File: src/rtl/spi_sclk_gen.sv
// SPI serial-clock generator: CPOL/CPHA modes, programmable divider and character length,
// registered sample/shift strobes, self-terminating transfer, abort. SPI_CS_DELAY_EN adds cs_n with setup/hold.
module spi_sclk_gen #(
  parameter int DIV_WIDTH = 8,
  parameter int LEN_WIDTH = 5,
  parameter int CS_SETUP  = 2,
  parameter int CS_HOLD   = 2
) (
  input  logic                 sys_clk,
  input  logic                 rst_n,
  input  logic [DIV_WIDTH-1:0] divider,
  input  logic [LEN_WIDTH-1:0] char_len,
  input  logic                 cpol,
  input  logic                 cpha,
  input  logic                 go,
  input  logic                 stop,
  output logic                 sclk,
  output logic                 sample_stb,
  output logic                 shift_stb,
  output logic                 busy,
  output logic                 done
`ifdef SPI_CS_DELAY_EN
  ,
  output logic                 cs_n
`endif
);

  // Edge counter must reach 2*2^LEN_WIDTH; the shared counter also times CS setup/hold.
  localparam int EDGE_W = LEN_WIDTH + 2;
  localparam int CS_W   = $clog2(CS_SETUP + CS_HOLD + 1);
  localparam int CNT_W  = (DIV_WIDTH > CS_W) ? DIV_WIDTH : CS_W;

  typedef enum logic [1:0] {
    S_IDLE,
    S_RUN
`ifdef SPI_CS_DELAY_EN
    ,
    S_SETUP,
    S_HOLD
`endif
  } state_e;

  state_e               state_q, state_d;
  logic [CNT_W-1:0]     cnt_q, cnt_d;
  logic [DIV_WIDTH-1:0] half_q, half_d;
  logic [EDGE_W-1:0]    edge_q, edge_d, total_q, total_d;
  logic                 cpol_q, cpol_d, cpha_q, cpha_d;
  logic                 sclk_q, sclk_d, sample_q, sample_d, shift_q, shift_d, done_q, done_d;
`ifdef SPI_CS_DELAY_EN
  logic                 cs_n_q, cs_n_d;
`endif

  logic                 step_en, do_abort, do_finish;
  logic [CNT_W-1:0]     step_cnt;
  logic [EDGE_W-1:0]    step_edge, next_edge;

  function automatic logic [DIV_WIDTH-1:0] half_of(input logic [DIV_WIDTH-1:0] div);
    logic [DIV_WIDTH-1:0] h;
    h = div >> 1;
    return (h == '0) ? DIV_WIDTH'(1) : h;
  endfunction

  function automatic logic [EDGE_W-1:0] edges_of(input logic [LEN_WIDTH-1:0] len);
    logic [LEN_WIDTH:0] n;
    n = (len == '0) ? {1'b1, {LEN_WIDTH{1'b0}}} : {1'b0, len};
    return {n, 1'b0};
  endfunction

  always_comb begin
    // NOTE: every variable written here gets a default first, so no path can infer a latch.
    state_d   = state_q;
    cnt_d     = cnt_q;
    half_d    = half_q;
    edge_d    = edge_q;
    total_d   = total_q;
    cpol_d    = cpol_q;
    cpha_d    = cpha_q;
    sclk_d    = sclk_q;
    sample_d  = 1'b0;
    shift_d   = 1'b0;
    done_d    = 1'b0;
`ifdef SPI_CS_DELAY_EN
    cs_n_d    = cs_n_q;
`endif
    step_en   = 1'b0;
    do_abort  = 1'b0;
    do_finish = 1'b0;
    step_cnt  = cnt_q;
    step_edge = edge_q;

    case (state_q)
      S_IDLE: begin
        sclk_d = cpol;
        if (go && !stop) begin
          half_d    = half_of(divider);
          total_d   = edges_of(char_len);
          cpol_d    = cpol;
          cpha_d    = cpha;
          edge_d    = '0;
          step_edge = '0;
          step_cnt  = CNT_W'(half_d) - CNT_W'(1);
`ifdef SPI_CS_DELAY_EN
          cs_n_d = 1'b0;
          if (CS_SETUP > 0) begin
            state_d = S_SETUP;
            cnt_d   = CNT_W'(CS_SETUP - 1);
          end else begin
            state_d = S_RUN;
            step_en = 1'b1;
          end
`else
          state_d = S_RUN;
          step_en = 1'b1;
`endif
        end
      end
`ifdef SPI_CS_DELAY_EN
      S_SETUP: begin
        if (stop) begin
          do_abort = 1'b1;
        end else if (cnt_q == '0) begin
          state_d  = S_RUN;
          step_en  = 1'b1;
          step_cnt = CNT_W'(half_q) - CNT_W'(1);
        end else begin
          cnt_d = cnt_q - CNT_W'(1);
        end
      end
      S_HOLD: begin
        if (stop)              do_abort  = 1'b1;
        else if (cnt_q == '0)  do_finish = 1'b1;
        else                   cnt_d     = cnt_q - CNT_W'(1);
      end
`endif
      S_RUN: begin
        if (stop) begin
          do_abort = 1'b1;
        end else if (edge_q == total_q) begin
`ifdef SPI_CS_DELAY_EN
          if (CS_HOLD > 1) begin
            state_d = S_HOLD;
            cnt_d   = CNT_W'(CS_HOLD - 2);
          end else begin
            do_finish = 1'b1;
          end
`else
          do_finish = 1'b1;
`endif
        end else begin
          step_en = 1'b1;
        end
      end
      default: state_d = S_IDLE;
    endcase

    // One half-period tick; sclk is derived from edge parity so it cannot drift from cpol.
    next_edge = step_edge + EDGE_W'(1);
    if (step_en) begin
      if (step_cnt == '0) begin
        edge_d = next_edge;
        cnt_d  = CNT_W'(half_d) - CNT_W'(1);
        sclk_d = cpol_d ^ next_edge[0];
        if (cpha_d) begin
          shift_d  = next_edge[0];
          sample_d = ~next_edge[0];
        end else begin
          sample_d = next_edge[0];
          shift_d  = ~next_edge[0] && (next_edge != total_d);
        end
      end else begin
        cnt_d = step_cnt - CNT_W'(1);
      end
    end

    if (do_abort || do_finish) begin
      state_d = S_IDLE;
      sclk_d  = cpol_q;
      done_d  = do_finish;
`ifdef SPI_CS_DELAY_EN
      cs_n_d  = 1'b1;
`endif
    end
  end

  // NOTE: non-blocking assignments so every register samples pre-edge values.
  always_ff @(posedge sys_clk or negedge rst_n) begin
    if (!rst_n) begin
      state_q  <= S_IDLE;
      cnt_q    <= '0;
      half_q   <= DIV_WIDTH'(1);
      edge_q   <= '0;
      total_q  <= '0;
      cpol_q   <= 1'b0;
      cpha_q   <= 1'b0;
      sclk_q   <= 1'b0;
      sample_q <= 1'b0;
      shift_q  <= 1'b0;
      done_q   <= 1'b0;
`ifdef SPI_CS_DELAY_EN
      cs_n_q   <= 1'b1;
`endif
    end else begin
      state_q  <= state_d;
      cnt_q    <= cnt_d;
      half_q   <= half_d;
      edge_q   <= edge_d;
      total_q  <= total_d;
      cpol_q   <= cpol_d;
      cpha_q   <= cpha_d;
      sclk_q   <= sclk_d;
      sample_q <= sample_d;
      shift_q  <= shift_d;
      done_q   <= done_d;
`ifdef SPI_CS_DELAY_EN
      cs_n_q   <= cs_n_d;
`endif
    end
  end

  assign sclk       = sclk_q;
  assign sample_stb = sample_q;
  assign shift_stb  = shift_q;
  assign done       = done_q;
  assign busy       = (state_q != S_IDLE);
`ifdef SPI_CS_DELAY_EN
  assign cs_n       = cs_n_q;
`endif

endmodule

File: config.mk
export PLATFORM = ihp-sg13g2
export DESIGN_NAME = spi_sclk_gen
export DESIGN_NICKNAME = d
export VERILOG_FILES = /design/src/rtl/spi_sclk_gen.sv
export SDC_FILE = /design/constraint.sdc
export NUM_CORES = 1
export LEC_CHECK = 0
export CORE_UTILIZATION = 35
export DETAILED_ROUTE_END_ITERATION = 8
export DONT_BUFFER_PORTS = 1
export SLEW_MARGIN = 20
export SYNTH_ARGS = -nofsm -noshare
export SYNTH_HDL_FRONTEND = slang
export SYNTH_SLANG_ARGS = --single-unit
File: constraint.sdc
create_clock -name sys_clk -period 4.5 [get_ports sys_clk]
set_input_delay 0.9 -clock sys_clk [delete_from_list [all_inputs] [get_ports sys_clk]]
set_output_delay 0.9 -clock sys_clk [all_outputs]
set_load 0.01 [all_outputs]
File: ihp-sg13g2_excerpts/config.mk
# Some lines of ihp-sg13g2/config.mk
# A value set with ?= is a default, which the design's own settings replace.
export DONT_USE_CELLS += \
sg13g2_lgcp_1 \
sg13g2_sighold \
sg13g2_slgcp_1 \
sg13g2_dfrbp_2
export CORE_MARGIN ?= 17.5
export PLACE_DENSITY ?= 0.65
export MIN_ROUTING_LAYER    ?= Metal2
export MAX_ROUTING_LAYER    ?= Metal5
File: ihp-sg13g2_excerpts/tech.lef
# Some lines of ihp-sg13g2/lef/sg13g2_tech.lef
LAYER Metal1
  TYPE ROUTING ;
  DIRECTION HORIZONTAL ;
  PITCH 0.42 ;
  WIDTH 0.16 ;
END Metal1
LAYER Metal2
  TYPE ROUTING ;
  DIRECTION VERTICAL ;
  PITCH 0.48 ;
  WIDTH 0.20 ;
END Metal2
LAYER Metal3
  TYPE ROUTING ;
  DIRECTION HORIZONTAL ;
  PITCH 0.42 ;
  WIDTH 0.20 ;
END Metal3
LAYER Metal4
  TYPE ROUTING ;
  DIRECTION VERTICAL ;
  PITCH 0.48 ;
  WIDTH 0.20 ;
END Metal4
LAYER Metal5
  TYPE ROUTING ;
  DIRECTION HORIZONTAL ;
  PITCH 0.42 ;
  WIDTH 0.20 ;
END Metal5
# Some lines of ihp-sg13g2/lef/sg13g2_stdcell.lef
SITE CoreSite
  CLASS CORE ;
  SIZE 0.48 BY 3.78 ;
END CoreSite
File: ihp-sg13g2_excerpts/setRC.tcl
# Some lines of ihp-sg13g2/setRC.tcl
# kohm/um and pF/um, for estimates until the routed wires are extracted.
set_layer_rc -layer Metal2 -resistance 2.53519E-03 -capacitance 1.69121E-04
set_layer_rc -layer Metal3 -resistance 1.54329E-03 -capacitance 1.82832E-04
set_layer_rc -layer Metal4 -resistance 6.31424E-04 -capacitance 1.66454E-04
set_layer_rc -layer Metal5 -resistance 6.84051E-04 -capacitance 8.57431E-05
set_wire_rc -signal -resistance 2.07259E-03 -capacitance 1.73072E-04
set_wire_rc -clock -resistance 2.48603E-03 -capacitance 1.44812E-04
File: ihp-sg13g2_excerpts/cells.lib
/* Excerpt of the cell library that the flow read, with its values unchanged. Cells: for some kinds
   of gate, the type with the most instances after synthesis (run 1). It also covers part of the
   worst setup path after synthesis (run 1). Some of that path's arcs have their delay table, with
   only the index points near the path's slews and loads. Of an arc's conditions, only those that
   set its delay on the path are kept. Everything else is left out. */
/* ihp-sg13g2/lib/sg13g2_stdcell_typ_1p20V_25C.lib */
library (sg13g2_stdcell_typ_1p20V_25C) {
  delay_model : table_lookup;
  capacitive_load_unit (1,pf);
  leakage_power_unit : "1pW";
  time_unit : "1ns";
  voltage_unit : "1V";
  nom_temperature : 25;
  nom_voltage : 1.2;
  operating_conditions (sg13g2_stdcell_typ_1p20V_25C) {
    process : 1;
    temperature : 25;
    voltage : 1.2;
  }
  lu_table_template (TIMING_DELAY_7x7ds1) {
    variable_1 : input_net_transition;
    variable_2 : total_output_net_capacitance;
  }
  cell (sg13g2_a221oi_1) {
    area : 14.5152;
    pin (Y) {
      direction : "output";
      function : "!((A1*A2)+(B1*B2)+C1)";
      timing () {
        related_pin : "B2";
        timing_sense : negative_unate;
        timing_type : combinational;
        when : "(A1 * !A2 * B1 * !C1)";
        cell_rise (TIMING_DELAY_7x7ds1) {
          index_1 ("0.0186, 0.0966, 0.174");
          index_2 ("0.001, 0.0234, 0.039");
          values ( \
            "0.107336, 0.3069, 0.444153", \
            "0.136267, 0.33759, 0.475176", \
            "0.157489, 0.364341, 0.502094" \
          );
        }
      }
    }
    pin (A1) {
      direction : "input";
      capacitance : 0.00296655;
      rise_capacitance : 0.00294125;
      fall_capacitance : 0.00299185;
    }
    pin (A2) {
      direction : "input";
      capacitance : 0.00300247;
      rise_capacitance : 0.00305076;
      fall_capacitance : 0.00295419;
    }
    pin (B1) {
      direction : "input";
      capacitance : 0.00292453;
      rise_capacitance : 0.00291621;
      fall_capacitance : 0.00293285;
    }
    pin (B2) {
      direction : "input";
      capacitance : 0.00302059;
      rise_capacitance : 0.00308525;
      fall_capacitance : 0.00295594;
    }
    pin (C1) {
      direction : "input";
      capacitance : 0.0028559;
      rise_capacitance : 0.00293337;
      fall_capacitance : 0.00277843;
    }
  }
  cell (sg13g2_buf_8) {
    area : 23.5872;
    pin (X) {
      direction : "output";
      function : "A";
      timing () {
        related_pin : "A";
        timing_sense : positive_unate;
        timing_type : combinational;
        cell_fall (TIMING_DELAY_7x7ds1) {
          index_1 ("0.0186, 0.0966, 0.174");
          index_2 ("0.001, 0.1872");
          values ( \
            "0.0630408, 0.128584", \
            "0.100198, 0.166951", \
            "0.124937, 0.193854" \
          );
        }
      }
    }
    pin (A) {
      direction : "input";
      capacitance : 0.00856578;
      rise_capacitance : 0.00870885;
      fall_capacitance : 0.00842272;
    }
  }
  cell (sg13g2_dfrbpq_1) {
    area : 48.9888;
    cell_leakage_power : 510.516;
    pin (Q) {
      direction : "output";
      function : "IQ";
    }
    pin (CLK) {
      direction : "input";
      capacitance : 0.00276968;
      rise_capacitance : 0.00296935;
      fall_capacitance : 0.00253673;
    }
    pin (D) {
      direction : "input";
      capacitance : 0.00141962;
      rise_capacitance : 0.00140953;
      fall_capacitance : 0.00142972;
    }
    pin (RESET_B) {
      direction : "input";
      capacitance : 0.00508666;
      rise_capacitance : 0.00509659;
      fall_capacitance : 0.00507838;
    }
    ff (IQ,IQN) {
      clear : "RESET_B'";
      clocked_on : "CLK";
      next_state : "D";
    }
  }
  cell (sg13g2_mux2_1) {
    area : 18.144;
    pin (X) {
      direction : "output";
      function : "(!S*A0)+(S*A1)";
      timing () {
        related_pin : "S";
        timing_sense : positive_unate;
        timing_type : combinational;
        when : "(!A0 * A1)";
        cell_fall (TIMING_DELAY_7x7ds1) {
          index_1 ("0.0186, 0.0966");
          index_2 ("0.001, 0.0234, 0.039");
          values ( \
            "0.108231, 0.174103, 0.210186", \
            "0.13872, 0.20482, 0.241274" \
          );
        }
      }
    }
    pin (A0) {
      direction : "input";
      capacitance : 0.00278055;
      rise_capacitance : 0.00282301;
      fall_capacitance : 0.00273808;
    }
    pin (A1) {
      direction : "input";
      capacitance : 0.00288461;
      rise_capacitance : 0.0029269;
      fall_capacitance : 0.00284232;
    }
    pin (S) {
      direction : "input";
      capacitance : 0.00505031;
      rise_capacitance : 0.00509659;
      fall_capacitance : 0.00500403;
    }
  }
  cell (sg13g2_nand2_1) {
    area : 7.2576;
    cell_leakage_power : 81.2456;
    pin (Y) {
      direction : "output";
      function : "!(A*B)";
    }
    pin (A) {
      direction : "input";
      capacitance : 0.00288593;
      rise_capacitance : 0.00292764;
      fall_capacitance : 0.00284422;
    }
    pin (B) {
      direction : "input";
      capacitance : 0.00297812;
      rise_capacitance : 0.00309603;
      fall_capacitance : 0.0028602;
    }
  }
  cell (sg13g2_nand2b_2) {
    area : 14.5152;
    pin (Y) {
      direction : "output";
      function : "!(!A_N*B)";
      timing () {
        related_pin : "B";
        timing_sense : negative_unate;
        timing_type : combinational;
        cell_fall (TIMING_DELAY_7x7ds1) {
          index_1 ("0.0186, 0.0966");
          index_2 ("0.001, 0.0468");
          values ( \
            "0.0274965, 0.129096", \
            "0.0485484, 0.170376" \
          );
        }
      }
    }
    pin (A_N) {
      direction : "input";
      capacitance : 0.00219968;
      rise_capacitance : 0.00223209;
      fall_capacitance : 0.00216728;
    }
    pin (B) {
      direction : "input";
      capacitance : 0.00561566;
      rise_capacitance : 0.00570838;
      fall_capacitance : 0.00552294;
    }
  }
  cell (sg13g2_nor2_1) {
    area : 7.2576;
    cell_leakage_power : 82.9235;
    pin (Y) {
      direction : "output";
      function : "!(A+B)";
    }
    pin (A) {
      direction : "input";
      capacitance : 0.00304068;
      rise_capacitance : 0.00301218;
      fall_capacitance : 0.00306918;
    }
    pin (B) {
      direction : "input";
      capacitance : 0.00291906;
      rise_capacitance : 0.00299277;
      fall_capacitance : 0.00284534;
    }
  }
  cell (sg13g2_o21ai_1) {
    area : 9.072;
    pin (Y) {
      direction : "output";
      function : "!((A1+A2)*B1)";
      timing () {
        related_pin : "B1";
        timing_sense : negative_unate;
        timing_type : combinational;
        when : "(!A1 * A2)";
        cell_fall (TIMING_DELAY_7x7ds1) {
          index_1 ("0.0186, 0.0966, 0.174");
          index_2 ("0.001, 0.0234");
          values ( \
            "0.0305325, 0.125421", \
            "0.0513187, 0.164905", \
            "0.0623565, 0.198658" \
          );
        }
      }
    }
    pin (A1) {
      direction : "input";
      capacitance : 0.00337155;
      rise_capacitance : 0.00346418;
      fall_capacitance : 0.00327892;
    }
    pin (A2) {
      direction : "input";
      capacitance : 0.0033406;
      rise_capacitance : 0.00352754;
      fall_capacitance : 0.00315366;
    }
    pin (B1) {
      direction : "input";
      capacitance : 0.00320963;
      rise_capacitance : 0.00329962;
      fall_capacitance : 0.00311964;
    }
  }
  cell (sg13g2_or2_1) {
    area : 9.072;
    pin (X) {
      direction : "output";
      function : "(A+B)";
      timing () {
        related_pin : "B";
        timing_sense : positive_unate;
        timing_type : combinational;
        cell_fall (TIMING_DELAY_7x7ds1) {
          index_1 ("0.0186, 0.0966");
          index_2 ("0.001, 0.0234");
          values ( \
            "0.0860163, 0.150795", \
            "0.117977, 0.183621" \
          );
        }
      }
    }
    pin (A) {
      direction : "input";
      capacitance : 0.00246875;
      rise_capacitance : 0.0024593;
      fall_capacitance : 0.00247819;
    }
    pin (B) {
      direction : "input";
      capacitance : 0.00229712;
      rise_capacitance : 0.00234896;
      fall_capacitance : 0.00224527;
    }
  }
}
* Word-level counts from Yosys, hierarchy flattened
Cells that the tools add are included.
** Storage, ports and cells
- Word-level logic and storage cells :: 72
- Register bits after elaboration :: 38
- Output and inout bits :: 5
** Cells by class
- Reduce and logical (&&, ||, !) cells :: 10
- Eq/ne operators :: 5
- Multiplexer cells :: 40
- Add/subtract/negate cells :: 4
- Bitwise operators :: 2
** Operators with widths (count)
- 7-bit 2-to-1 mux :: 7
- 8-bit 2-to-1 mux :: 5
- 1-bit 2-to-1 mux :: 23
- 8-bit zero test :: 2
- 8-bit by 1-bit subtractor with 8-bit output, second input constant :: 2
- 7-bit by 1-bit subtractor with 8-bit output, second input constant :: 1
- 7-bit by 1-bit adder with 7-bit output, second input constant :: 1
- 7-bit equality test :: 1
- 7-bit != test :: 1
- 6-bit 2-to-1 mux :: 1
- 5-bit zero test :: 1
- 2-bit 2-to-1 mux :: 2
- 2-bit one-hot mux with 2 select lines :: 1
- 3-bit != test, second input constant :: 1
- 2-bit by 1-bit equality test with 1-bit output, second input constant :: 1
- 1-bit logical AND :: 2
- 2-bit zero test :: 1
- 2-bit != test, second input constant :: 1
- 1-bit one-hot mux with 2 select lines :: 1
- 2-bit AND reduction :: 1
- 2-bit nonzero test :: 1
- 1-bit zero test :: 1
- 1-bit logical OR :: 1
- 1-bit NOT :: 1
- 1-bit bitwise XOR :: 1

* Longest topological paths before layout
Gate-level depths: netlist (run 1).
- Depth after elaboration :: 10
- Mapped depth :: 12

* Worst setup path after synthesis (run 1)
OpenSTA, ideal clock, no wires.
- Path kind :: input-to-reg
- Start :: input go
- End :: register cnt_q[7]
- Path slack :: 2.248 ns
- Path buffers :: 2
- Required time :: 4.377 ns
- Stages :: 10
- Arrival time :: 2.129 ns
- Path through :: nand2b_2 > or2_1 > buf_4 > buf_8 > mux2_1 > or4_1 > a221oi_1 > nand3_1 > mux2_1 > o21ai_1
** Between the ends
- Cells in the longest elaborated chain, start to end :: 5
** Ends and longest elaborated chain
- from (decl) :: RTL line 15 : input logic go,
- 1-bit logical AND :: RTL line 94 : if (go && !stop) begin
- 8-bit 2-to-1 mux :: RTL line 94
- 8-bit 2-to-1 mux :: RTL line 91 : case (state_q)
- via half_d[4] :: RTL line 45 : logic [DIV_WIDTH-1:0] half_q, half_d;
- 8-bit by 1-bit subtractor with 8-bit output :: RTL line 161 : cnt_d = CNT_W'(half_d) - CNT_W'(1);
- 8-bit 2-to-1 mux :: RTL line 159 : if (step_cnt == '0) begin
- to (signal assigned) :: RTL line 204 : cnt_q <= cnt_d;
- to (decl) :: RTL line 44 : logic [CNT_W-1:0] cnt_q, cnt_d;
The timed path passes the listed nets, and every way through them passes these cells.
A chain may end at the register's enable or synchronous reset.

* Worst setup path in the final report (run 1)
Ends and elaborated chain as after synthesis.

* Cells and area after synthesis (run 1), for the excerpt's cell types
** Cells by type
- dfrbpq_1 :: count 37, total area 1812.6 µm²
- nor2_1 :: count 27, total area 196.0 µm²
- nand2_1 :: count 22, total area 159.7 µm²
- mux2_1 :: count 18, total area 326.6 µm²
- o21ai_1 :: count 16, total area 145.2 µm²
- a221oi_1 :: count 6, total area 87.1 µm²
- or2_1 :: count 5, total area 45.4 µm²
- buf_8 :: count 1, total area 23.6 µm²
- nand2b_2 :: count 1, total area 14.5 µm²
- types not in the excerpt (21) :: count 130, total area 1373.2 µm²
- total :: count 263, total area 4183.7 µm²

* Slew, load and delay along the worst setup path after synthesis (run 1)
OpenSTA, ideal clock, no wires.
** Start of the path
- Path kind :: input-to-reg
- Arrival at the input port :: 0.9000 ns
** Arcs
- nand2b_2 :: pins B -> Y, edge in and out rise -> fall, input slew 0.0000 ns, load capacitance 0.0107 pF, arc delay 0.0430 ns, arrival at the output 0.9430 ns
- or2_1 :: pins B -> X, edge in and out fall -> fall, input slew 0.0480 ns, load capacitance 0.0036 pF, arc delay 0.1055 ns, arrival at the output 1.0485 ns
- buf_4 :: pins A -> X, edge in and out fall -> fall, input slew 0.0301 ns, load capacitance 0.0234 pF, arc delay 0.0835 ns, arrival at the output 1.1320 ns
- buf_8 :: pins A -> X, edge in and out fall -> fall, input slew 0.0330 ns, load capacitance 0.0301 pF, arc delay 0.0802 ns, arrival at the output 1.2122 ns
- mux2_1 :: pins S -> X, edge in and out fall -> fall, input slew 0.0273 ns, load capacitance 0.0066 pF, arc delay 0.1279 ns, arrival at the output 1.3402 ns
- or4_1 :: pins A -> X, edge in and out fall -> fall, input slew 0.0452 ns, load capacitance 0.0030 pF, arc delay 0.2028 ns, arrival at the output 1.5430 ns
- a221oi_1 :: pins B2 -> Y, edge in and out fall -> rise, input slew 0.0420 ns, load capacitance 0.0142 pF, arc delay 0.2341 ns, arrival at the output 1.7772 ns
- nand3_1 :: pins A -> Y, edge in and out rise -> fall, input slew 0.2445 ns, load capacitance 0.0078 pF, arc delay 0.1519 ns, arrival at the output 1.9290 ns
- mux2_1 :: pins S -> X, edge in and out fall -> rise, input slew 0.1233 ns, load capacitance 0.0033 pF, arc delay 0.1631 ns, arrival at the output 2.0922 ns
- o21ai_1 :: pins B1 -> Y, edge in and out rise -> fall, input slew 0.0338 ns, load capacitance 0.0014 pF, arc delay 0.0365 ns, arrival at the output 2.1286 ns
** End of the path
- Arrival time :: 2.1286 ns
- Required time :: 4.3771 ns
- Path slack :: 2.2485 ns

==> results by group, run 1 <==
Clocking
  • Hold-fix buffers, CTS: 0
  • H-tree Lvls: 3
  • Post-CTS Setup Bufs: 0
  • Clock Latency Late Sink: 0.23 ns
  • # resized after CTS: 0
  • Clock transition at the registers of the reported paths: ~0.04 ns
  • Clock buffer count from CTS: 9
  • CTS tree: built
  • Clock buffer depth: 2
  • CTS root buf: buf_4
  • CTS sink cnt: 37

STA
  • Final period util: 0.5275
  • Total negative slack: 0 ns
  • Fin crit period: ~2.4 ns
  • Max Clock Skew: between 0.007 and 0.008 ns
  • Final setup violation count: 0
  • Max-fanout violation count: 0
  • Worst Tran Pin Value: 0.3561 ns
  • Max Slew Vio Count: 0
  • Final hold vios: 0
  • Slew margin rel.: 0.8580
  • Setup repair after global routing missed its margin: no
  • F_max: about 420 MHz

Detailed routing
  • Initial DRC count: between 100 and 150
  • Final antenna-violating net count: 0
  • Via density per instance: between 6 and 7
  • Wire length on Metal4: roughly 86 um
  • Drc violations: 0
  • Routed length per instance: around 27 um
  • DR top layer: Metal4
  • Vias: 1871
  • Final wirelength: between 7 and 8 mm
  • WL Metal3: roughly 3.3 mm
  • First-pass detailed-route iteration total: 4
  • WL Metal2: between 4 and 5 mm

Die
  • Core Box Area: 11530 um2
  • # IOs: 24
  • Num rows: 28
  • Die W: around 140 um
  • Die area: between 20000 and 25000 um2
  • Tapcell count: 0
  • Initial core utilization: 0.3628
  • Die Y: 144.3 um

Critical path
  • Reg2reg end: cnt_q[7]
  • Cells on worst reg2reg path: 9
  • Worst setup EP type: register
  • Worst path arrival time: about 2.5 ns
  • Worst Setup Start Kind: input pin
  • Reg2reg start: state_q[0]
  • Crit Path Max Fanout: 7
  • R2R Setup Slk: 2.43 ns
  • Crit path required time: 4.61 ns
  • Setup CP Type: in -> reg

Yosys
  • Top FF cell, synth: dfrbpq_1
  • Largest area contributor in the netlist: dfrbpq_1
  • Post-synthesis cell count: 263
  • Register area share after synthesis: 0.4333
  • Post-Syn Nets: approximately 280
  • Post-Synthesis Cell Area: roughly 4200 um2
  • Avg Cell Area, Syn: 15.91 um2
  • Top-count cell post-synth: dfrbpq_1
  • Synthesis-stage register bit count: 37
  • Dominant cells by area after synthesis: dfrbpq_1 (43%), mux2_1 (7.8%), xnor2_1 (6.9%), nor2_1 (4.7%), nand2_1 (3.8%)
  • Top cells by count, synth: dfrbpq_1 (37), nor2_1 (27), nand2_1 (22), xnor2_1 (20), mux2_1 (18)
  • Synth warn: 1
  • Area share of the largest cell type after synthesis: 0.4333
  • Post-synth cell types: 30

Global route
  • Total track usage: 0.05044
  • Gr ovfl total: 0
  • Initial antenna violation count: 0
  • Vias in the first global route: 1912
  • Largest net degree at the start of global routing: 38
  • First-pass GRT wire length: ~12 mm

Layout
  • NumNets Final: 294
  • Fill count: 751
  • Finished Core Util: 0.3735
  • Final design area excluding fillers: around 4300 um2
  • Ant. Diodes: 0
  • Ratio of cells with drive above 1 in the final layout: 0.03986
  • Area grow syn2layout: 2.949%

Placed design
  • Hpwl dp: 5.493 mm
  • IO buf count: 0
  • Gpl congestion: 0.4694
  • Placed Area: 4160 um2

Pwr
  • P per Cell Area: a little over 200 nW/um2
  • Peak VDD IR: around 0.0016 V
  • P_leak: 463.0 nW
  • Total Power: ~0.87 mW

Outcome
  • Status: finished, final reports clean

Hold path
  • Hold worst-path end: half_q[7]
  • Hold_sp: half_q[7]
  • Hold depth: 1
  • Worst Hold Class: reg -> reg

Flow run
  • MaxCap Viol Count: 0
==> kinds of logic (layout without fill, tap and decap cells) <==
family / count (synthesis) / count (layout) / synth area share
xor gates and xnor gates: 25 / 25 / 0.08674
and+or+nand+nor: 118 / 118 / 0.2546
AOI/OAI and AO/OA: 43 / 43 / 0.1066
muxes: 18 / 18 / 0.07806
DFF: 37 / 37 / 0.4333
buffers and inverters: 22 / 35 / 0.04077
==> area by class of cell <==
type,instances,area [um2],share of cell area
sequential,37,1813,0.4208
clock inverter,3,16.33,0.003791
clock buffer,9,130.6,0.03033
timing repair buffer,12,87.09,0.02022
multi-input combinational,204,2201,0.5110
inverter,11,59.88,0.01390
==> report_power, final <==
group	internal, mW	switching [mW]
Sequential	0.522	0.0277
Combinational	0.0814	0.0876
Clock	0.0753	0.0794
==> through the flow <==
| step | std cells | hold WS [ns] | setup WS [ns] |
|---|---|---|---|
| 2_1_floorplan | 263 | 0.2642 | 2.249 |
| 3_3_place_gp | 264 | 0.2803 | 1.892 |
| 3_5_place_dp | 264 | 0.2798 | 1.843 |
| 4_1_cts | 276 | 0.2912 | 2.095 |
| 5_1_grt | 276 | 0.3065 | 1.978 |
| 6_report | 276 | 0.2984 | 2.126 |
==> how the worst max path moves through the flow <==
stage,cells after the start,endpoint,startpoint
finish,9,cnt_q[7],go
global route,9,cnt_q[7],go
CTS,9,cnt_q[7],go
detailed placement,9,cnt_q[7],go
global placement,9,cnt_q[7],go
floorplan,10,cnt_q[7],go
==> cell usage in the layout (no fill, tap or decap), types with 11 or more instances in the layout <==
cell type and instances:
dfrbpq_1 37, nor2_1 27, nand2_1 22, xnor2_1 20, mux2_1 18, o21ai_1 16
inv_1 14, nor3_1 12, buf_1 12, nand3_1 11
==> state kept, by name (all words and copies together) (netlist names) <==
signal,count
cpol_q,1
total_q,7
shift_stb,1
state_q,1
sclk,1
sample_stb,1
cpha_q,1
half_q,8
cnt_q,8
done,1
edge_q,7
==> critical path, stage by stage <==
cell	delay, ns
nand2b_2	0.04
or2_1	0.17
buf_1	0.20
mux2_1	0.24
or4_1	0.22
a221oi_1	0.29
nand3_1	0.21
mux2_1	0.18
o21ai_1	0.04
==> metal layers <==
metal,vias to the layer above,global-route usage
Metal3,21,0.07836
Metal5,-,0
Metal4,0,0
Metal2,871,0.1297
Metal1,979,-
No activity file was read; power rests on OpenSTA's default activity.
==> run 2, diff against run 1 <==
--- a/config.mk
+++ b/config.mk
@@ -5,6 +5,7 @@
 export SDC_FILE = /design/constraint.sdc
 export NUM_CORES = 1
 export LEC_CHECK = 0
+export ABC_AREA = 1
 export CORE_UTILIZATION = 35
 export DETAILED_ROUTE_END_ITERATION = 8
 export DONT_BUFFER_PORTS = 1
==> constraint.sdc (replaced) <==
create_clock -name sys_clk -period 2.2 [get_ports sys_clk]
set_input_delay 0.44 -clock sys_clk [delete_from_list [all_inputs] [get_ports sys_clk]]
set_output_delay 0.44 -clock sys_clk [all_outputs]
set_load 0.01 [all_outputs]
==> results by group, run 2 <==
Outcome
  • Status: finished, final reports clean

Clocking
  • Hold-fix buffers, CTS: 0 (unchanged)
  • CTS sink cnt: 37 (unchanged)
  • H-tree Lvls: 3 (unchanged)
  • Clock buffer count from CTS: 9 (unchanged)
  • # resized after CTS: 0 (unchanged)
  • Clock Latency Late Sink: 0.23 ns (about the same)
  • CTS root buf: buf_4
  • Post-CTS Setup Bufs: 0 (unchanged)
  • Clock transition at the registers of the reported paths: 0.04 ns (about the same)
  • CTS tree: built
  • Clock buffer depth: 2 (unchanged)

Yosys
  • Area share of the largest cell type after synthesis: 0.4744 (+0.04114)
  • Synth warn: 1 (unchanged)
  • Synthesis-stage register bit count: 37 (unchanged)
  • Post-Syn Nets: 287 (+1.8%)
  • Dominant cells by area after synthesis: dfrbpq_1 (47%), nand2_1 (8.2%), nor2_1 (6.3%), inv_1 (5.3%), a21oi_1 (3.8%)
  • Post-synthesis cell count: 268 (+1.9%)
  • Register area share after synthesis: 0.4744 (+0.04114)
  • Post-synth cell types: 27 (-10%)
  • Top cells by count, synth: nand2_1 (43), dfrbpq_1 (37), inv_1 (37), nor2_1 (33), a21oi_1 (16)
  • Top-count cell post-synth: nand2_1
  • Largest area contributor in the netlist: dfrbpq_1
  • Post-Synthesis Cell Area: 3821 um2 (-8.7%)
  • Top FF cell, synth: dfrbpq_1
  • Avg Cell Area, Syn: 14.26 um2 (-10%)

STA
  • Final hold vios: 0 (unchanged)
  • Max Clock Skew: 0.005875 ns (-0.001226 ns)
  • Slew margin rel.: 0.9151 (+0.05708)
  • Max-fanout violation count: 0 (unchanged)
  • Final period util: 0.8841
  • Final setup violation count: 0 (unchanged)
  • F_max: 514.1 MHz
  • Max Slew Vio Count: 0 (unchanged)
  • Total negative slack: 0 ns (unchanged)
  • Fin crit period: a little under 2 ns
  • Worst Tran Pin Value: 0.2130 ns (-0.1431 ns)
  • Post-route setup slack: 0.2550 ns (-1.871 ns)
  • Setup repair after global routing missed its margin: no

Layout
  • Regs by FF count: cnt_q (8), half_q (8)
  • Area grow syn2layout: 6.743%
  • Ant. Diodes: 0 (unchanged)
  • Commonest non-fill, non-tap cells in the layout: nand2_1 (43), inv_1 (40), dfrbpq_1 (37)
  • Seq. cell area: 1813 um2 (unchanged)
  • Post-route insts no fill: 292 (+5.8%)
  • Fill count: 689 (-8.3%)
  • Multi-input gate area: 1740 um2 (-21%)
  • Ratio of cells with drive above 1 in the final layout: 0.06849 (+0.02864)
  • NumNets Final: 310 (+5.4%)
  • Finished Core Util: 0.3837 (+0.01018)
  • Most common cell after layout, fill and taps aside: nand2_1

Placed design
  • Placed instance count: 280 (+6.1%)
  • DP Worst Slack: 0.06187 ns (-1.781 ns)
  • Gpl congestion: 0.4836 (+3.0%)
  • Hpwl dp: 4.828 mm (-12%)
  • IO buf count: 0 (unchanged)

Critical path
  • Worst Setup Start Kind: register
  • Worst stage delay on the critical path: 0.24 ns (-0.05 ns)
  • Crit path required time: 2.31 ns (-2.30 ns)
  • Setup CP Type: reg -> reg
  • Crit Path Max Fanout: 8 (+1)
  • Critical-path cell list: nor3_2, buf_8, buf_1, nor2_1, nor2_1, nand2_1, nand2_1, nand3_1, nor2_1, nand2_2, inv_2, a21oi_1, nand3_1, nor2_1, nand3_1, nand2_1, nand2_1, nand2_1, nand2_1
  • Slowest-stage cell, CP: dfrbpq_1
  • Worst path most repeated cell: nand2_1
  • Worst path arrival time: 2.06 ns (-0.42 ns)
  • Worst setup EP type: register

Detailed routing
  • WL Metal2: 3.330 mm (-18%)
  • Vias: 1664 (-11%)
  • Routed length per instance: 21.43 um (-20%)
  • Drc violations: 0 (unchanged)
  • Final antenna-violating net count: 0 (unchanged)
  • Initial DRC count: 72 (-29%)
  • First-pass detailed-route iteration total: 4 (unchanged)
  • Wire length on Metal4: 35 um (-59%)
  • Via density per instance: 5.699 (-16%)
  • WL Metal3: 2.891 mm (-11%)
  • Final wirelength: 6.257 mm (-15%)

Die
  • # IOs: 24 (unchanged)
  • Die area: 19460 um2 (-6.6%)
  • Num rows: 27 (-3.6%)
  • Die Y: 139.5 um (-3.4%)
  • Die W: 139.5 um (-3.4%)
  • Core Box Area: 10630 um2 (-7.8%)
  • Tapcell count: 0 (unchanged)
  • Initial core utilization: 0.3594 (-0.003360)

Hold path
  • Worst Hold Class: in -> reg

Pwr
  • Total Power: 1.719 mW (+97%)
  • Net load switching power: 0.3675 mW (+89%)
  • P per Cell Area: 421.4 nW/um2 (+110%)
  • Peak VDD IR: 0.002243 V (+36%)
  • Sequential cell fraction of total power: 0.637 (+0.008)
  • P_leak: 421.3 nW (-9.0%)
  • Sw Ratio: 0.2138 (-0.009118)
  • Clk pwr share: 0.182 (+0.004)
  • Power Internal: 1.351 mW (+99%)
  • Comb pwr share: 0.181 (-0.012)

Flow run
  • MaxCap Viol Count: 0 (unchanged)

Global route
  • Largest net degree at the start of global routing: 38 (unchanged)
  • Gr ovfl total: 0 (unchanged)
  • Vias in the first global route: 1803 (-5.7%)
  • Initial antenna violation count: 0 (unchanged)
  • First-pass GRT wire length: 10.55 mm (-11%)
  • Total track usage: 0.04868 (-0.001762)
run 2: worst paths after layout:
kind                              end  cells past startpoint       start  slack, ns
setup / recovery             cnt_q[7]                     19  state_q[0]       0.26
min in group asynchronous   half_q[1]                      0       rst_n       0.31
setup reg to reg             cnt_q[7]                     19  state_q[0]       0.26
hold reg to reg            total_q[0]                      1  total_q[0]       0.29
hold / removal                   done                      1        stop       0.27
max in group asynchronous  sample_stb                      0       rst_n       1.86
run 2: through the flow:
stage | cell area [um2] | hold WS [ns]
floorplan | 3821 | 0.2564
global placement | 3932 | 0.2756
detailed placement | 3932 | 0.2757
CTS | 4079 | 0.2557
global route | 4079 | 0.2431
finish | 4079 | 0.2739
run 2: kinds of logic after synthesis:
group / after synthesis / synth area share
simple gates: 124 / 0.2688
mux: 3 / 0.01425
buf+inv: 45 / 0.07028
xor+xnor: 17 / 0.06458
flops: 37 / 0.4744
compound gates: 42 / 0.1077
run 2: worst max-delay path, delay by kind of cell (launching register included):
kind | cells | cell delay (ns)
compound gates | 1 | 0.08
buf+inv | 3 | 0.34
flops | 1 | 0.24
simple gates | 15 | 1.15
run 2: metal layers:
metal,vias to the layer above,part of all wire,track usage
Metal1,936,-,-
Metal2,722,0.53,0.1140
Metal3,6,0.46,0.08397
Metal4,0,0.0056,0
Metal5,-,0,0
run 2: final cells by class:
| class | instances | share of cell area |
|---|---|---|
| flip-flops and latches | 37 | 0.4444 |
| multi-input cells | 186 | 0.4266 |
| inverters | 39 | 0.05294 |
| repair buffers | 18 | 0.04004 |
| clock buffers | 9 | 0.03203 |
| clock inverters | 3 | 0.004004 |
run 2: power groups by stage:
stage	sequential, mW	clock, mW	combinational [mW]
floorplan	1.10	0	0.248
global placement	1.10	0	0.305
detailed placement	1.10	0	0.313
CTS	1.10	0.324	0.313
global route	1.10	0.350	0.356
finish	1.10	0.313	0.311
==> run 3, diff against run 2 <==
==> constraint.sdc (replaced) <==
create_clock -name sys_clk -period 2.35 [get_ports sys_clk]
set_input_delay 0.47 -clock sys_clk [delete_from_list [all_inputs] [get_ports sys_clk]]
set_output_delay 0.47 -clock sys_clk [all_outputs]
set_load 0.01 [all_outputs]
==> results by group, run 3 (synthesis gave the netlist of run 2 again) <==
Placed design
  • IO buf count: 0 (unchanged)
  • Hpwl dp: 4.851 mm (+0.47%)
  • Gpl congestion: 0.4833 (about the same)
  • Placed Area: 3866 um2 (-1.7%)
  • DP Worst Slack: 0.1327 ns (+0.07086 ns)

Clocking
  • Clock Latency Late Sink: 0.23 ns (about the same)
  • CTS sink cnt: 37 (unchanged)
  • Clock buffer count from CTS: 9 (unchanged)
  • CTS tree: built
  • # resized after CTS: 0 (unchanged)
  • CTS root buf: buf_4
  • H-tree Lvls: 3 (unchanged)
  • Clock transition at the registers of the reported paths: 0.04 ns (about the same)
  • Clock buffer depth: 2 (unchanged)
  • Post-CTS Setup Bufs: 0 (unchanged)
  • Hold-fix buffers, CTS: 0 (unchanged)

Pwr
  • P_leak: 427.5 nW (+1.5%)
  • Power Internal: 1.257 mW (-7.0%)
  • P per Cell Area: 399.5 nW/um2 (-5.2%)
  • Peak VDD IR: 0.002774 V (+24%)
  • Comb pwr share: 0.175 (-0.006)
  • Net load switching power: 0.3461 mW (-5.8%)
  • Sw Ratio: 0.2158 (+0.002015)
  • Clk pwr share: 0.185 (+0.003)
  • Sequential cell fraction of total power: 0.640 (+0.003)

Die
  • Die Y: 139.5 um (unchanged)
  • Die W: 139.5 um (unchanged)
  • Core Box Area: 10630 um2 (unchanged)
  • Die area: 19460 um2 (unchanged)
  • Num rows: 27 (unchanged)
  • # IOs: 24 (unchanged)
  • Initial core utilization: 0.3594 (unchanged)
  • Tapcell count: 0 (unchanged)

Critical path
  • Reg2reg start: state_q[0]
  • Worst setup EP type: register
  • Setup CP Type: reg -> reg
  • Worst path arrival time: 2.09 ns (+0.03 ns)
  • R2R Setup Slk: 0.37 ns (+0.12 ns)
  • Cells on worst reg2reg path: 19 (unchanged)
  • Reg2reg end: cnt_q[7]
  • Crit path required time: 2.46 ns (+0.15 ns)
  • Worst Setup Start Kind: register
  • Crit Path Max Fanout: 8 (unchanged)

STA
  • Max-fanout violation count: 0 (unchanged)
  • Final period util: 0.8410 (-0.04305)
  • F_max: 506.0 MHz (-1.6%)
  • Max Clock Skew: 0.005536 ns (-0.0003385 ns)
  • Final setup violation count: 0 (unchanged)
  • Max Slew Vio Count: 0 (unchanged)
  • Total negative slack: 0 ns (unchanged)
  • Worst Tran Pin Value: 0.2154 ns (+0.002383 ns)
  • Slew margin rel.: 0.9141 (-0.0009500)
  • Fin crit period: 1.976 ns (+0.03144 ns)
  • Post-route setup slack: 0.3736 ns (+0.1186 ns)
  • Setup repair after global routing missed its margin: no
  • Final hold vios: 0 (unchanged)

Outcome
  • Status: finished, final reports clean

Layout
  • Commonest non-fill, non-tap cells in the layout: nand2_1 (43), inv_1 (40), dfrbpq_1 (37)
  • Area grow syn2layout: 5.033%
  • Ratio of cells with drive above 1 in the final layout: 0.07343 (+0.004933)
  • Most common cell after layout, fill and taps aside: nand2_1
  • Final design area excluding fillers: 4013 um2 (-1.6%)
  • Regs by FF count: cnt_q (8), half_q (8)
  • NumNets Final: 304 (-1.9%)
  • Ant. Diodes: 0 (unchanged)
  • Finished Core Util: 0.3775 (-0.006144)

Detailed routing
  • Via density per instance: 5.965 (+4.7%)
  • Drc violations: 0 (unchanged)
  • Initial DRC count: 80 (+11%)
  • First-pass detailed-route iteration total: 4 (unchanged)
  • Routed length per instance: 22.05 um (+2.9%)
  • Vias: 1706 (+2.5%)
  • Final antenna-violating net count: 0 (unchanged)
  • Final wirelength: 6.306 mm (+0.78%)

Hold path
  • Hold worst-path end: half_q[7]
  • Hold_sp: half_q[7]
  • Worst Hold Class: reg -> reg
  • Hold depth: 1 (unchanged)

Global route
  • Gr ovfl total: 0 (unchanged)
  • Vias in the first global route: 1749 (-3.0%)
  • First-pass GRT wire length: 10.33 mm (-2.0%)
  • Initial antenna violation count: 0 (unchanged)
  • Largest net degree at the start of global routing: 38 (unchanged)
  • Total track usage: 0.04769 (-0.0009850)

Flow run
  • MaxCap Viol Count: 0 (unchanged)
-- run 3: power by group through the flow --
stage	registers, mW	clock network, mW	logic [mW]
after floorplan	1.03	0	0.232
after global placement	1.03	0	0.276
after detailed placement	1.04	0	0.280
after CTS	1.03	0.304	0.282
after global routing	1.04	0.331	0.320
final	1.03	0.296	0.281
-- run 3: per-stage QoR --
stage | power (mW) | std cells | hold WS (ns)
floorplan | 1.258 | 268 | 0.2564
global placement | 1.310 | 274 | 0.2659
detailed placement | 1.318 | 274 | 0.2701
CTS | 1.614 | 286 | 0.2810
global route | 1.687 | 286 | 0.2720
finish | 1.604 | 286 | 0.2799
-- run 3: critical path, stage by stage, from the launching register on --
cell	delay (ns)
dfrbpq_1	0.24
nor3_2	0.16
buf_2	0.16
buf_2	0.15
nor2_1	0.05
nor2_1	0.06
nand2_1	0.06
nand2_1	0.06
nand3_1	0.09
nor2_1	0.14
nand2_2	0.12
inv_2	0.09
a21oi_1	0.09
nand3_1	0.10
nor2_1	0.07
nand3_1	0.06
nand2_1	0.06
nand2_1	0.04
nand2_1	0.05
nand2_1	0.03
-- run 3: worst max path at each step --
stage	from	to	depth (start not counted)
after global routing	state_q[0]	cnt_q[7]	19
after detailed placement	go	cnt_q[7]	20
after global placement	go	cnt_q[7]	20
final	state_q[0]	cnt_q[7]	19
after floorplan	go	cnt_q[7]	17
after CTS	state_q[0]	cnt_q[7]	19
-- run 3: final cells by class --
cell class                      instances  area (um2)
Inverter                               39       215.9
Clock buffer                            9       130.6
Timing Repair Buffer                   12       97.98
Sequential cell                        37        1813
Fill cell                             680        6617
Multi-Input combinational cell        186        1740
Clock inverter                          3       16.33
-- run 3: per-layer routing --
metal / track usage / wire length [um] / share of wire / vias up
Metal3: 0.08052 / 2962 / 0.47 / 25
Metal5: 0 / 14 / 0.0022 / -
Metal4: 0 / 116 / 0.018 / 2
Metal1: - / - / - / 931
Metal2: 0.1140 / 3211 / 0.51 / 748
